===== src/rtl/kb_event_decoder.sv =====
// kb_event_decoder
//   Turns a stream of PS/2 set-2 scancode bytes into key events for a
//   character ROM. Tracks break (F0) and extended (E0) prefixes, the two
//   shift keys, caps-lock and a two-language layout toggle. Each make code
//   that is not a modifier produces a one-cycle addr_tick together with a
//   new ROM address, followed one cycle later by char_tick.
//   A partially received prefix sequence is abandoned after TIMEOUT_CYCLES
//   idle cycles.
//
// Ports
//   clk          in   system clock, rising edge
//   reset        in   synchronous active-high reset
//   rx_done_tick in   strobe: rx_data holds a new byte
//   rx_data      in   [7:0] received byte
//   rom_addr     out  [9:0] {lang, upper, scancode}
//   addr_tick    out  pulse when rom_addr takes a new key value
//   char_tick    out  addr_tick delayed by one cycle
//   caps_on      out  caps-lock state
//   lang         out  layout select (0 English, 1 Thai)
module kb_event_decoder #(
  parameter int TIMEOUT_CYCLES = 2000000
) (
  input  logic       clk,
  input  logic       reset,
  input  logic       rx_done_tick,
  input  logic [7:0] rx_data,
  output logic [9:0] rom_addr,
  output logic       addr_tick,
  output logic       char_tick,
  output logic       caps_on,
  output logic       lang
);

  localparam int CW = (TIMEOUT_CYCLES > 1) ? $clog2(TIMEOUT_CYCLES) : 1;
  localparam logic [CW-1:0] CNT_MAX = CW'(TIMEOUT_CYCLES - 1);

  localparam logic [7:0] K_BRK  = 8'hF0;
  localparam logic [7:0] K_EXT  = 8'hE0;
  localparam logic [7:0] K_SHL  = 8'h12;
  localparam logic [7:0] K_SHR  = 8'h59;
  localparam logic [7:0] K_CAPS = 8'h58;
  localparam logic [7:0] K_LANG = 8'h0E;
  localparam logic [7:0] K_BAT  = 8'hAA;
  localparam logic [7:0] K_ACK  = 8'hFA;
  localparam logic [7:0] K_RSD  = 8'hFE;
  localparam logic [7:0] K_ECHO = 8'hEE;

  typedef enum logic [1:0] {
    S_IDLE    = 2'd0,
    S_BRK     = 2'd1,
    S_EXT     = 2'd2,
    S_EXT_BRK = 2'd3
  } state_t;

  state_t          r_state;
  state_t          w_state_nxt;
  logic [CW-1:0]   r_cnt;
  logic [CW-1:0]   w_cnt_nxt;

  logic            r_shift_l;
  logic            r_shift_r;
  logic            r_caps;
  logic            r_lang;
  logic [9:0]      r_rom_addr;
  logic            r_addr_tick;
  logic            r_char_tick;

  logic            w_emit;
  logic            w_set_l;
  logic            w_set_r;
  logic            w_clr_l;
  logic            w_clr_r;
  logic            w_tog_caps;
  logic            w_tog_lang;

  // State and timeout counter registers.
  always_ff @(posedge clk) begin
    if (reset) begin
      r_state <= S_IDLE;
      r_cnt   <= '0;
    end else begin
      r_state <= w_state_nxt;
      r_cnt   <= w_cnt_nxt;
    end
  end

  // Next state and counter: a byte always wins over a coinciding timeout.
  always_comb begin
    w_state_nxt = r_state;
    w_cnt_nxt   = r_cnt;
    if (rx_done_tick) begin
      w_cnt_nxt = '0;
      case (r_state)
        S_IDLE: begin
          if (rx_data == K_BRK) begin
            w_state_nxt = S_BRK;
          end else if (rx_data == K_EXT) begin
            w_state_nxt = S_EXT;
          end else begin
            w_state_nxt = S_IDLE;
          end
        end
        S_BRK: begin
          w_state_nxt = (rx_data == K_BRK) ? S_BRK : S_IDLE;
        end
        S_EXT: begin
          if (rx_data == K_EXT) begin
            w_state_nxt = S_EXT;
          end else if (rx_data == K_BRK) begin
            w_state_nxt = S_EXT_BRK;
          end else begin
            w_state_nxt = S_IDLE;
          end
        end
        S_EXT_BRK: w_state_nxt = S_IDLE;
        default:   w_state_nxt = S_IDLE;
      endcase
    end else if (r_state != S_IDLE) begin
      if (r_cnt == CNT_MAX) begin
        w_state_nxt = S_IDLE;
        w_cnt_nxt   = '0;
      end else begin
        w_cnt_nxt = r_cnt + CW'(1);
      end
    end else begin
      w_cnt_nxt = '0;
    end
  end

  // Per-byte actions: modifier updates and event generation.
  always_comb begin
    w_emit     = 1'b0;
    w_set_l    = 1'b0;
    w_set_r    = 1'b0;
    w_clr_l    = 1'b0;
    w_clr_r    = 1'b0;
    w_tog_caps = 1'b0;
    w_tog_lang = 1'b0;
    if (rx_done_tick) begin
      case (r_state)
        S_IDLE: begin
          case (rx_data)
            K_SHL:  w_set_l    = 1'b1;
            K_SHR:  w_set_r    = 1'b1;
            K_CAPS: w_tog_caps = 1'b1;
            K_LANG: w_tog_lang = 1'b1;
            K_BRK, K_EXT, K_BAT, K_ACK, K_RSD, K_ECHO: w_emit = 1'b0;
            default: w_emit = 1'b1;
          endcase
        end
        S_BRK: begin
          // Only the shift releases matter; other break codes are silent.
          if (rx_data == K_SHL) begin
            w_clr_l = 1'b1;
          end else if (rx_data == K_SHR) begin
            w_clr_r = 1'b1;
          end else begin
            w_clr_l = 1'b0;
          end
        end
        default: w_emit = 1'b0;
      endcase
    end else begin
      w_emit = 1'b0;
    end
  end

  // Modifier state registers.
  always_ff @(posedge clk) begin
    if (reset) begin
      r_shift_l <= 1'b0;
      r_shift_r <= 1'b0;
      r_caps    <= 1'b0;
      r_lang    <= 1'b0;
    end else begin
      if (w_set_l) r_shift_l <= 1'b1;
      else if (w_clr_l) r_shift_l <= 1'b0;
      if (w_set_r) r_shift_r <= 1'b1;
      else if (w_clr_r) r_shift_r <= 1'b0;
      if (w_tog_caps) r_caps <= ~r_caps;
      if (w_tog_lang) r_lang <= ~r_lang;
    end
  end

  // Event outputs; the address uses modifier state from before this byte.
  always_ff @(posedge clk) begin
    if (reset) begin
      r_rom_addr  <= 10'h000;
      r_addr_tick <= 1'b0;
      r_char_tick <= 1'b0;
    end else begin
      r_addr_tick <= w_emit;
      r_char_tick <= r_addr_tick;
      if (w_emit) begin
        r_rom_addr <= {r_lang, (r_shift_l | r_shift_r) ^ r_caps, rx_data};
      end
    end
  end

  assign rom_addr  = r_rom_addr;
  assign addr_tick = r_addr_tick;
  assign char_tick = r_char_tick;
  assign caps_on   = r_caps;
  assign lang      = r_lang;

endmodule


===== config.mk =====
export PLATFORM = asap7
export DESIGN_NAME = kb_event_decoder
export DESIGN_NICKNAME = d
export VERILOG_FILES = /design/src/rtl/kb_event_decoder.sv
export SDC_FILE = /design/constraint.sdc
export NUM_CORES = 1
export LEC_CHECK = 0
export ABC_AREA = 1
export BUFFER_PORTS_ARGS = -buffer_cell BUFx4_ASAP7_75t_R
export CAP_MARGIN = 25
export CORE_AREA = 1 1 10.7 10.9
export CORNER = BC
export CTS_CLUSTER_DIAMETER = 20
export DETAILED_ROUTE_END_ITERATION = 10
export DIE_AREA = 0 0 11.7 11.9
export GPL_TIMING_DRIVEN = 0
export MAX_ROUTING_LAYER = M5
export PLACE_DENSITY = 0.59
export SYNTH_ARGS = -nofsm -noshare
export SYNTH_HDL_FRONTEND = slang
export SYNTH_SLANG_ARGS = --single-unit
export TNS_END_PERCENT = 20

===== constraint.sdc =====
# times in ps, capacitances in fF
create_clock -name clk -period 240 [get_ports clk]
set_input_delay 72 -clock clk [delete_from_list [all_inputs] [get_ports clk]]
set_output_delay 72 -clock clk [all_outputs]
set_load 2 [all_outputs]

===== asap7_excerpts/config.mk =====
# Excerpt of asap7/config.mk
# The design's config.mk overrides what is set with ?=.
export DONT_USE_CELLS          = *x1p*_ASAP7* *xp*_ASAP7*
export DONT_USE_CELLS          += SDF* ICG*
export PLACE_DENSITY ?= 0.60
export MIN_ROUTING_LAYER       ?= M2
export MIN_CLK_ROUTING_LAYER   ?= M4
export MAX_ROUTING_LAYER       ?= M7

===== asap7_excerpts/tech.lef =====
# Excerpt of asap7/lef/asap7_tech_1x_201209.lef
LAYER M2
  TYPE ROUTING ;
  DIRECTION HORIZONTAL ;
  WIDTH 0.018 ;
  PITCH 0.045 0.036 ;
END M2
LAYER M3
  TYPE ROUTING ;
  DIRECTION VERTICAL ;
  PITCH 0.036 ;
  WIDTH 0.018 ;
END M3
LAYER M4
  TYPE ROUTING ;
  DIRECTION HORIZONTAL ;
  PITCH 0.048 ;
  WIDTH 0.024 ;
END M4
LAYER M5
  TYPE ROUTING ;
  DIRECTION VERTICAL ;
  PITCH 0.048 ;
  WIDTH 0.024 ;
END M5
LAYER M6
  TYPE ROUTING ;
  DIRECTION HORIZONTAL ;
  PITCH 0.064 ;
  WIDTH 0.032 ;
END M6
LAYER M7
  TYPE ROUTING ;
  DIRECTION VERTICAL ;
  PITCH 0.064 ;
  WIDTH 0.032 ;
  TYPE ROUTING ;
  DIRECTION VERTICAL ;
END M7
# Excerpt of asap7/lef/asap7sc7p5t_28_R_1x_220121a.lef
SITE asap7sc7p5t
  CLASS CORE ;
  SIZE 0.054 BY 0.270 ;
END asap7sc7p5t

===== asap7_excerpts/setRC.tcl =====
# Excerpt of asap7/setRC.tcl
# Resistance in kohm and capacitance in fF, per um of wire. Final timing uses extracted values instead.
set_layer_rc -layer M2 -resistance 4.62311E-02 -capacitance 1.84542E-01
set_layer_rc -layer M3 -resistance 3.63251E-02 -capacitance 1.53955E-01
set_layer_rc -layer M4 -resistance 2.03083E-02 -capacitance 1.89434E-01
set_layer_rc -layer M5 -resistance 1.93005E-02 -capacitance 1.71593E-01
set_layer_rc -layer M6 -resistance 1.18619E-02 -capacitance 1.76146E-01
set_layer_rc -layer M7 -resistance 1.25311E-02 -capacitance 1.47030E-01
set_wire_rc -signal -resistance 3.23151E-02 -capacitance 1.73323E-01
set_wire_rc -clock -resistance 5.13971E-02 -capacitance 1.44549E-01

===== asap7_excerpts/cells.lib =====
/* An excerpt, not the whole library; the values are those that the flow read. It holds, for a
   selection of cell families, the type with the most total area after synthesis of the first run.
   Some cells of the worst setup path after synthesis of the first run are included. Some of that
   path's arcs have their delay table, with only the index points near the path's slews and loads.
   The other tables are samples, cut to their first index points. All files have the units and
   conditions of the first. Everything else is left out. */
/* asap7/lib/NLDM/asap7sc7p5t_AO_RVT_FF_nldm_211120.lib.gz */
library (asap7sc7p5t_AO_RVT_FF_nldm_211120) {
  delay_model : table_lookup;
  capacitive_load_unit (1,ff);
  leakage_power_unit : "1pW";
  time_unit : "1ps";
  voltage_unit : "1V";
  nom_temperature : 0;
  nom_voltage : 0.77;
  operating_conditions (PVT_0P77V_0C) {
    process : 1;
    temperature : 0;
    voltage : 0.77;
  }
  cell (AOI21x1_ASAP7_75t_R) {
    area : 0.11664;
    leakage_power () {
      value : 80.7926;
    }
    pin (Y) {
      direction : output;
      function : "(!A1 * !B) + (!A2 * !B)";
      max_capacitance : 23.04;
    }
    pin (A1) {
      direction : input;
      capacitance : 1.23979;
      rise_capacitance : 1.22328;
      fall_capacitance : 1.23979;
    }
    pin (A2) {
      direction : input;
      capacitance : 1.08977;
      rise_capacitance : 1.08884;
      fall_capacitance : 1.08977;
    }
    pin (B) {
      direction : input;
      capacitance : 1.24162;
      rise_capacitance : 1.24162;
      fall_capacitance : 1.23913;
    }
  }
}
/* asap7/lib/NLDM/asap7sc7p5t_INVBUF_RVT_FF_nldm_220122.lib.gz */
library (asap7sc7p5t_INVBUF_RVT_FF_nldm_211120) {
  lu_table_template (delay_template_7x7_x1) {
    variable_1 : input_net_transition;
    variable_2 : total_output_net_capacitance;
  }
  cell (BUFx6f_ASAP7_75t_R) {
    area : 0.1458;
    pin (Y) {
      direction : output;
      function : "A";
      max_capacitance : 184.32;
      timing () {
        related_pin : "A";
        timing_sense : positive_unate;
        timing_type : combinational;
        cell_rise (delay_template_7x7_x1) {
          index_1 ("5, 10");
          index_2 ("2.88, 5.76");
          values ( \
            "11.1796, 12.8783", \
            "12.7552, 14.4453" \
          );
        }
      }
    }
    pin (A) {
      direction : input;
      capacitance : 1.33316;
      rise_capacitance : 1.33316;
      fall_capacitance : 1.32962;
    }
  }
  cell (INVx1_ASAP7_75t_R) {
    area : 0.04374;
    pin (Y) {
      direction : output;
      function : "!A";
      max_capacitance : 46.08;
      timing () {
        related_pin : "A";
        timing_sense : negative_unate;
        timing_type : combinational;
        cell_rise (delay_template_7x7_x1) {
          index_1 ("10, 20");
          index_2 ("0.72, 1.44");
          values ( \
            "6.61307, 8.77241", \
            "8.68634, 11.5546" \
          );
        }
      }
    }
    pin (A) {
      direction : input;
      capacitance : 0.683716;
      rise_capacitance : 0.683678;
      fall_capacitance : 0.683716;
    }
  }
}
/* asap7/lib/NLDM/asap7sc7p5t_OA_RVT_FF_nldm_211120.lib.gz */
library (asap7sc7p5t_OA_RVT_FF_nldm_211120) {
  lu_table_template (delay_template_7x7_x1) {
    variable_1 : input_net_transition;
    variable_2 : total_output_net_capacitance;
  }
  cell (OAI21x1_ASAP7_75t_R) {
    area : 0.11664;
    pin (Y) {
      direction : output;
      function : "(!A1 * !A2) + (!B)";
      max_capacitance : 46.08;
      timing () {
        related_pin : "A2";
        timing_sense : negative_unate;
        timing_type : combinational;
        cell_rise (delay_template_7x7_x1) {
          index_1 ("10, 20");
          index_2 ("2.88, 5.76");
          values ( \
            "14.4116, 21.754", \
            "16.8088, 24.1873" \
          );
        }
      }
    }
    pin (A1) {
      direction : input;
      capacitance : 1.23921;
      rise_capacitance : 1.23921;
      fall_capacitance : 1.22492;
    }
    pin (A2) {
      direction : input;
      capacitance : 1.07892;
      rise_capacitance : 1.07761;
      fall_capacitance : 1.07892;
    }
    pin (B) {
      direction : input;
      capacitance : 1.37889;
      rise_capacitance : 1.37827;
      fall_capacitance : 1.37889;
    }
  }
}
/* asap7/lib/NLDM/asap7sc7p5t_SIMPLE_RVT_FF_nldm_211120.lib.gz */
library (asap7sc7p5t_SIMPLE_RVT_FF_nldm_250407) {
  lu_table_template (delay_template_7x7) {
    variable_1 : input_net_transition;
    variable_2 : total_output_net_capacitance;
  }
  cell (AND3x2_ASAP7_75t_R) {
    area : 0.10206;
    pin (Y) {
      direction : output;
      function : "(A * B * C)";
      max_capacitance : 92.16;
      timing () {
        related_pin : "C";
        timing_sense : positive_unate;
        timing_type : combinational;
        cell_rise (delay_template_7x7) {
          index_1 ("10, 20");
          index_2 ("1.44, 2.88, 5.76");
          values ( \
            "21.5565, 24.4839, 29.3456", \
            "22.8341, 25.763, 30.6164" \
          );
        }
      }
    }
    pin (A) {
      direction : input;
      capacitance : 0.654126;
      rise_capacitance : 0.653265;
      fall_capacitance : 0.654126;
    }
    pin (B) {
      direction : input;
      capacitance : 0.612335;
      rise_capacitance : 0.612335;
      fall_capacitance : 0.60135;
    }
    pin (C) {
      direction : input;
      capacitance : 0.645518;
      rise_capacitance : 0.645518;
      fall_capacitance : 0.633676;
    }
  }
  cell (NAND2x1_ASAP7_75t_R) {
    area : 0.08748;
    cell_leakage_power : 73.0228;
    leakage_power () {
      value : 73.0228;
    }
    pin (Y) {
      direction : output;
      function : "(!A) + (!B)";
      max_capacitance : 46.08;
    }
    pin (A) {
      direction : input;
      capacitance : 1.07898;
      rise_capacitance : 1.07898;
      fall_capacitance : 1.04531;
    }
    pin (B) {
      direction : input;
      capacitance : 1.08055;
      rise_capacitance : 1.07894;
      fall_capacitance : 1.08055;
    }
  }
  cell (NAND2x2_ASAP7_75t_R) {
    area : 0.1458;
    pin (Y) {
      direction : output;
      function : "(!A) + (!B)";
      max_capacitance : 92.16;
      timing () {
        related_pin : "B";
        timing_sense : negative_unate;
        timing_type : combinational;
        cell_fall (delay_template_7x7) {
          index_1 ("20, 40");
          index_2 ("1.44, 2.88");
          values ( \
            "7.66387, 10.1078", \
            "9.16517, 12.4305" \
          );
        }
      }
    }
    pin (A) {
      direction : input;
      capacitance : 2.09909;
      rise_capacitance : 2.09909;
      fall_capacitance : 2.03619;
    }
    pin (B) {
      direction : input;
      capacitance : 2.22176;
      rise_capacitance : 2.21795;
      fall_capacitance : 2.22176;
    }
  }
  cell (NOR2x1_ASAP7_75t_R) {
    area : 0.08748;
    cell_leakage_power : 45.8729;
    leakage_power () {
      value : 45.8729;
    }
    pin (Y) {
      direction : output;
      function : "(!A * !B)";
      max_capacitance : 46.08;
      timing () {
        related_pin : "A";
        timing_sense : negative_unate;
        timing_type : combinational;
        cell_fall (delay_template_7x7) {
          index_1 ("5, 10, 20");
          index_2 ("1.44, 2.88, 5.76");
          values ( \
            "8.75091, 12.1944, 18.948", \
            "10.2766, 13.7406, 20.5226", \
            "13.0528, 16.8839, 23.7075" \
          );
        }
      }
    }
    pin (A) {
      direction : input;
      capacitance : 1.08944;
      rise_capacitance : 1.05275;
      fall_capacitance : 1.08944;
    }
    pin (B) {
      direction : input;
      capacitance : 1.10419;
      rise_capacitance : 1.10419;
      fall_capacitance : 1.10223;
    }
  }
}
/* asap7/lib/NLDM/asap7sc7p5t_SEQ_RVT_FF_nldm_220123.lib */
library (asap7sc7p5t_SEQ_RVT_FF_nldm_220123) {
  power_lut_template (passive_power_template_7x1) {
    variable_1 : input_transition_time;
  }
  cell (DFFHQNx1_ASAP7_75t_R) {
    area : 0.2916;
    leakage_power () {
      value : 150.698;
    }
    pin (QN) {
      direction : output;
      function : "IQN";
      max_capacitance : 46.08;
    }
    pin (CLK) {
      direction : input;
      capacitance : 0.52201;
      rise_capacitance : 0.517449;
      fall_capacitance : 0.52201;
      internal_power () {
        when : "(!D * !QN)";
        fall_power (passive_power_template_7x1) {
          index_1 ("5, 10");
          values ( \
            "0.729938, 0.724046" \
          );
        }
      }
    }
    pin (D) {
      direction : input;
      capacitance : 0.62135;
      rise_capacitance : 0.62135;
      fall_capacitance : 0.619256;
    }
    ff (IQN,IQNN) {
      clocked_on : "CLK";
      next_state : "!D";
    }
  }
}

* Cells and area after synthesis of the first run, for the excerpt's cell types *
cells by type
  cell type                      count  area (µm²)
  DFFHQNx1                       39     11.372
  NAND2x1                        43     3.762
  NOR2x1                         25     2.187
  AOI21x1                        18     2.100
  OAI21x1                        18     2.100
  INVx1                          42     1.837
  NAND2x2                        9      1.312
  BUFx6f                         5      0.729
  AND3x2                         2      0.204
  types not in the excerpt (21)  88     10.702
  all cells                      289    36.304

* Worst setup path after synthesis of the first run, arc by arc *
No wires, ideal clock.

start of the path
  path type = input to register
  input arrival = 72.0 ps

arcs
  cell type  timing arc  edge in and out  input slew (ps)  output load (fF)  cell delay (ps)  arrival at the output (ps)
  BUFx6f     A -> Y      rise -> rise     0.0              5.20              11.0             83.0
  NOR2x1     A -> Y      rise -> fall     8.5              2.28              11.9             94.8
  INVx1      A -> Y      fall -> rise     15.8             1.10              9.2              104.0
  NOR2x1     B -> Y      rise -> fall     11.1             1.63              9.8              113.8
  OAI21x1    A2 -> Y     fall -> rise     17.3             5.04              21.7             135.5
  NAND2x2    B -> Y      rise -> fall     35.3             2.22              10.5             146.0
  NOR2x2     B -> Y      fall -> rise     13.9             3.98              12.1             158.1
  BUFx12f    A -> Y      rise -> rise     16.7             13.08             17.3             175.3
  AND3x2     C -> Y      rise -> rise     11.5             0.62              20.1             195.4

at the end point
  arrival time = 195.4 ps
  required time = 224.8 ps
  slack = 29.4 ps

==> impl_metrics.yaml, run 1 <==
timing:
  finalSetupViolations: 0
  min_period_ps: 197
  finClkSkew_ps: 4.47
  slew_headroom_pct: 81.7
  finalCritPeriodShare_pct: 81.9
  finalMaxSlewViolations: 0
  finalHoldViolations: 0
  grt_setup_unrepaired: "false"
  fmax_mhz: 5090
  final.setup.tns_ps: 0
  worst_pin_slew_ps: 58.4
die:
  rows: 36
  coreArea_um2: 94.0
  die_area_um2: 139
  start_util_pct: 38.6
  die_x_um: 11.7
  dieHeight_um: 11.9
  ioPinCount: 25
synth:
  synth_cell_types: 30
  synth_area_um2: 36.3
  ys_ff_latch: 39
  synth-xor-area-share_pct: 1.77
  ys_seq_area_share_pct: 31.3
  synth_comb_area_leader: "simple AND/OR/NAND/NOR gates"
  synthSimpleGateAreaFrac_pct: 44.5
  synth_fp_nets: 300
  synthTopCellsByArea: "DFFHQNx1 (31%), NAND2x1 (10%), NOR2x1 (6.0%)"
  syn_inst: 289
  avgSynthCellArea_um2: 0.126
  synth_compound_area_share_pct: 13.0
  synth_area_leader_cell: "DFFHQNx1"
  yosys_warnings: 1
  synth_fa_ha_area_share_pct: 0
  synth_top_area_share_pct: 31.3
final_layout:
  nNetsFinal: 326
  layoutNonFillerInstCount: 388
  fillCellCount: 499
  insertedDiodeCount: 0
  syn_to_final_growth_pct: 13.2
  layout-drive-gt1-share_pct: 28.5
clocking:
  cts_sinks: 39
  cts.reportedPaths.clkPinSlew_ps: 29
  cts_tree: "done"
  root_buffer: "BUFx2"
  cts-resized-gates: 0
  cts_made_buffers: 5
  clk_latency_ps: 41
  htree_levels: 2
  postCtsHoldBufs: 0
  cts_setup_buffers: 0
  cts_buffer_depth: 2
critical_path:
  worstSetupStartpoint: "r_cnt[0]$_SDFF_PP0_"
  cp.required_ps: 272
  cp.arrival_ps: 228
  reg2reg_from: "r_cnt[0]$_SDFF_PP0_"
  path_class: "register to register"
  cp-start-kind: "register"
  cp_max_fo: 7
  r2r_slack_ps: 43
  end_kind: "register"
routing:
  drt-m2-wl_um: 247
  vias: 2150
  drc: 0
  wl_per_cell_um: 1.41
  drt_wl_total_um: 549
  viasPerCell: 5.54
  first_iter_violations: 29
  postRouteAntennaNets: 0
  dr_wl_m3_um: 250
  drtPass1Iterations: 3
  wl_m4_um: 24
min_path:
  min_path_type: "register to register"
  worst_hold_startpoint: "addr_tick$_SDFF_PP0_"
power_and_ir_drop:
  p_leak_nw: 24.6
  p_per_area_nw_per_um2: 11200
  peakVddDrop_uv: 3200
place:
  io_buffers: 19
  place_congestion: 0.525
  place.detailed.hpwl_um: 441
  dp.cells: 380
outcome:
  run_status: "finished, final reports clean"
grt:
  gr-total-overflow: 0
  grtUsageTotal_pct: 6.93
  grt_pass1_wl_um: 941
  grt_max_degree: 12
  grt_pass1_vias: 2122
run:
  cap_violations: 0
[synth_stat cells (all sizes together)]
master	n
OR2	3
XNOR2	2
NOR2	36
OA211	2
INV	47
AOI21	18
OR5	1
NAND2	52
NAND3	15
AO21	2
NOR3	3
OR4	4
AND2	13
BUF	9
OAI21	18
OA21	1
DFFHQN	39
XOR2	2
AND3	22
[cells by family after synthesis]
logic type,count (synthesis)
DFF,39
buffers and inverters,56
AOI/OAI and AO/OA,41
xor gates and xnor gates,4
and+or+nand+nor,149
[state kept, by name (all words and copies together), names as in the netlist]
register   flops
r_shift_r      1
rom_addr      10
char_tick      1
caps_on        1
lang           1
addr_tick      1
r_cnt         21
r_state        2
r_shift_l      1
[where the power goes]
part	internal [mW]	leakage, nW	switching (mW)
Sequential	0.247	6.41	0.00124
Clock	0.0669	0.533	0.0828
Combinational	0.0250	17.7	0.0388
Total	0.339	24.6	0.123
[path summary, 6_finish.rpt]
check	to	cells after the start
worst max-delay path	r_cnt[18]$_SDFF_PP0_	7
worst max register to register	r_cnt[18]$_SDFF_PP0_	7
worst min register to register	char_tick$_SDFF_PP0_	1
worst min-delay path	char_tick$_SDFF_PP0_	1
[worst max-delay path, cell delays in order, from the launching register on]
cell and delay [ps]:
DFFHQNx1 51, NOR2x2 18, NAND2x2 22, NOR2x2 15, NAND2x2 20, NOR2x2 19
NAND3x1 17, AND3x2 23
[through the flow]
stage	hold WS [ps]	power (mW)	area [µm²]	worst slack (ps)	util, %
2_1_floorplan	35.6	0.307	36.3	29.4	-
3_3_place_gp	36.6	0.323	40.3	8.71	42.9
3_5_place_dp	36.8	0.323	40.3	9.37	42.9
4_1_cts	36.1	0.466	41.1	42.9	43.7
5_1_grt	36.9	0.475	41.1	36.0	43.7
6_report	34.9	0.462	41.1	43.5	43.7
[placed cells by master, fill, tap and decap left out, types with 2 or more instances in the layout]
cell type,count
NAND2x1,43
INVx1,42
DFFHQNx1,39
NOR2x1,25
AND3x1,20
BUFx4,19
AOI21x1,18
OAI21x1,18
AND2x2,13
NAND3x1,13
NOR2x2,11
NAND2x2,9
BUFx2,8
BUFx6f,5
INVx2,4
OR4x1,4
OR2x2,3
NOR3x2,2
AO21x1,2
NAND3x2,2
XOR2x2,2
AND3x2,2
XNOR2x2,2
OA211x2,2
[area by class of cell]
cell class / count / area (µm²) / share of cell area, %
multi-input combinational: 194 / 21.5 / 52.3
sequential: 39 / 11.4 / 27.7
inverter: 47 / 2.16 / 5.25
tap: 72 / 2.10 / 5.11
timing repair buffer: 19 / 1.94 / 4.72
buffer: 9 / 1.27 / 3.09
clock buffer: 8 / 0.744 / 1.81
[routing by layer]
metal / share of wire (%) / GRT usage (%) / vias to the layer above
M2: 45 / 12.6 / 1116
M5: 4.7 / 1.95 / 0
M3: 46 / 10.0 / 57
M4: 4.4 / 1.47 / 24
M1: - / - / 953
M6: 0 / - / 0
M7: 0 / - / -
Note: power is estimated with default switching activity, not from simulation.
==> inputs of run 2 (changes only) <==
==> config.mk (replaced) <==
export PLATFORM = asap7
export DESIGN_NAME = kb_event_decoder
export DESIGN_NICKNAME = d
export VERILOG_FILES = /design/src/rtl/kb_event_decoder.sv
export SDC_FILE = /design/constraint.sdc
export NUM_CORES = 1
export LEC_CHECK = 0
export ABC_AREA = 0
export BUFFER_PORTS_ARGS = -buffer_cell BUFx4_ASAP7_75t_R
export CAP_MARGIN = 25
export CORE_AREA = 1 1 9.7 9.9
export CORNER = BC
export CTS_CLUSTER_DIAMETER = 20
export DETAILED_ROUTE_END_ITERATION = 10
export DIE_AREA = 0 0 10.7 10.9
export GPL_TIMING_DRIVEN = 0
export MAX_ROUTING_LAYER = M5
export PLACE_DENSITY = 0.62
export SYNTH_ARGS = -nofsm -noshare
export SYNTH_HDL_FRONTEND = slang
export SYNTH_SLANG_ARGS = --single-unit
export TNS_END_PERCENT = 20
==> constraint.sdc (replaced) <==
# times in ps, capacitances in fF
create_clock -name clk -period 175 [get_ports clk]
set_input_delay 52.5 -clock clk [delete_from_list [all_inputs] [get_ports clk]]
set_output_delay 52.5 -clock clk [all_outputs]
set_load 2 [all_outputs]
==> impl_metrics.yaml, run 2 <==
die:
  die_area_um2: 117
  die_x_um: 10.7
  coreArea_um2: 74.6
  start_util_pct: 39.4
  dieHeight_um: 10.9
  ioPinCount: 25
  rows: 32
synth:
  synth_cell_types: 27
  ys_seq_area_share_pct: 38.6
  synth-async-reset-ratio_pct: 0
  synthTopCellsByArea: "DFFHQNx1 (39%), NAND2x1 (5.6%), AND3x1 (5.3%)"
  synth.most_common_cell: "DFFHQNx1"
  yosys_warnings: 1
  synth_flop_cell: "DFFHQNx1"
  avgSynthCellArea_um2: 0.124
  synth_area_um2: 29.4
  synth_fp_nets: 248
  synth_area_leader_cell: "DFFHQNx1"
  syn_inst: 237
  synth_top_area_share_pct: 38.6
  synthTopCellsByCount: "DFFHQNx1 (39), INVx1 (28), NAND2x1 (19), AND3x1 (18), AND2x2 (16)"
  ys_ff_latch: 39
final_layout:
  layout-drive-gt1-share_pct: 36.7
  largest-register: "r_cnt"
  ff_latch_area_um2: 11.4
  syn_to_final_growth_pct: 19.6
  nNetsFinal: 286
  multi_input_area_um2: 16.0
  layoutNonFillerInstCount: 339
  final_cell_mix: "DFFHQNx1 (38), INVx1 (27), BUFx4 (22)"
  insertedDiodeCount: 0
  finish.instance_area_um2: 35.2
  largest_reg_flops: 21
  fillCellCount: 415
  final_common_cell: "DFFHQNx1"
critical_path:
  crit_path_end: "r_cnt[18]$_SDFF_PP0_"
  cp.required_ps: 207
  cp-start-kind: "register"
  rr_endpoint: "r_cnt[18]$_SDFF_PP0_"
  reg2reg_from: "r_cnt[0]$_SDFF_PP0_"
  r2r_cells: 6
  cp.arrival_ps: 230
  end_kind: "register"
  path_class: "register to register"
  r2r_slack_ps: -24
  worstSetupStartpoint: "r_cnt[0]$_SDFF_PP0_"
  cp_max_fo: 5
routing:
  first_iter_violations: 18
  dr_wl_m3_um: 232
  wl_m4_um: 34
  drtPass1Iterations: 3
  drc: 0
  wl_per_cell_um: 1.46
  postRouteAntennaNets: 0
  highest_layer: "M5"
  drt-m2-wl_um: 216
  vias: 2036
  drt_wl_total_um: 495
  viasPerCell: 6.01
clocking:
  cts_buffer_depth: 2
  cts_tree: "done"
  htree_levels: 2
  root_buffer: "BUFx2"
  clk_latency_ps: 39
  cts.reportedPaths.clkPinSlew_ps: 27
  cts_sinks: 39
  cts_made_buffers: 5
place:
  io_buffers: 22
  dp.cells: 323
  dpl_cell_area_um2: 33.5
  place.detailed.hpwl_um: 368
  place_congestion: 0.615
timing:
  layout_setup_ws_ps: -23.6
  finalSetupViolations: 21
  worst_pin_slew_ps: 46.3
  slew_headroom_pct: 85.5
  finalMaxSlewViolations: 0
  min_period_ps: 199
  finClkSkew_ps: 3.67
  finalCritPeriodShare_pct: 113
  fmax_mhz: 5030
  grt_setup_unrepaired: "true"
  finalHoldViolations: 0
  final.setup.tns_ps: -200
grt:
  gr-total-overflow: 0
  grt_pass1_wl_um: 830
  grt_pass1_vias: 1926
  grt_max_degree: 12
  grtUsageTotal_pct: 6.98
outcome:
  run_status: "finished, violations left"
  violations: "negative setup slack"
power_and_ir_drop:
  peakVddDrop_uv: 4490
  p_per_area_nw_per_um2: 18200
  p_leak_nw: 22.6
run:
  cap_violations: 0
min_path:
  min_path_type: "register to register"
[run 2: changes by cell type after synthesis, moves of 12 or more]
cell	delta
NAND2x1	-24
INVx1	-14
OAI21x1	-16
OA21x2	+12
OR3x1	+13
AOI21x1	-14
NAND3x1	-12
[run 2: power breakdown]
group          switching [mW]  leakage [nW]  internal [mW]  total [mW]
combinational          0.0389          15.7         0.0483      0.0873
clock                   0.110         0.533         0.0910       0.201
sequential            0.00672          6.39          0.344       0.351
[run 2: layout make-up]
cell class	instances	share of cell area, %
Inverter	28	3.52
Timing Repair Buffer	32	8.82
Buffer	10	2.49
Clock buffer	7	2.03
Sequential cell	39	32.4
Tap cell	64	5.30
Multi-Input combinational cell	159	45.5
[run 2: what timing repair did]
item,CTS,global route
gates resized for setup,5,1
setup buffers,7,2
gates cloned,1,0
hold buffers,0,0
pin swaps,6,7
setup endpoints to repair,23,26
endpoints found under the hold margin,0,0
[run 2: cells by family (layout without fill, tap and decap cells)]
| kind of cell | after synthesis | count (layout) | share of synthesized area [%] |
|---|---|---|---|
| AND/OR/NAND/NOR | 127 | 127 | 41.0 |
| flip-flops | 39 | 39 | 38.6 |
| buffers and inverters | 39 | 77 | 7.18 |
| AO/OA/AOI/OAI | 26 | 26 | 9.96 |
| XOR/XNOR | 6 | 6 | 3.27 |
[run 2: worst min path at each step]
stage | start | end | slack, ps | depth (start not counted)
global placement | addr_tick$_SDFF_PP0_ | char_tick$_SDFF_PP0_ | 37 | 1
CTS | addr_tick$_SDFF_PP0_ | char_tick$_SDFF_PP0_ | 38 | 1
floorplan | addr_tick$_SDFF_PP0_ | char_tick$_SDFF_PP0_ | 36 | 1
finish | addr_tick$_SDFF_PP0_ | char_tick$_SDFF_PP0_ | 38 | 1
detailed placement | addr_tick$_SDFF_PP0_ | char_tick$_SDFF_PP0_ | 37 | 1
global route | reset | rom_addr[9]$_SDFFE_PP0P_ | 38 | 3
[run 2: through the flow]
stage	hold slack (ps)	power [mW]	setup WS, ps	utilization [%]
after CTS	38.4	0.644	-31.3	47.0
after detailed placement	36.9	0.452	-44.8	44.9
after global routing	37.9	0.657	-31.3	47.1
after global placement	36.8	0.452	-44.3	44.9
after floorplan	36.0	0.420	-32.2	-
final	37.8	0.639	-23.6	47.1
[run 2: critical path, stage by stage, from the launching register on]
cell	delay, ps
DFFHQNx1	41
OR5x1	43
OR3x1	30
BUFx6f	17
OR4x1	30
NAND2x1	9
AND3x2	21
[run 2: per-layer routing]
layer	up-vias	track usage [%]
M1	891	-
M2	1074	12.1
M3	57	10.4
M4	14	2.02
M5	0	1.73
M6	0	-
M7	-	-
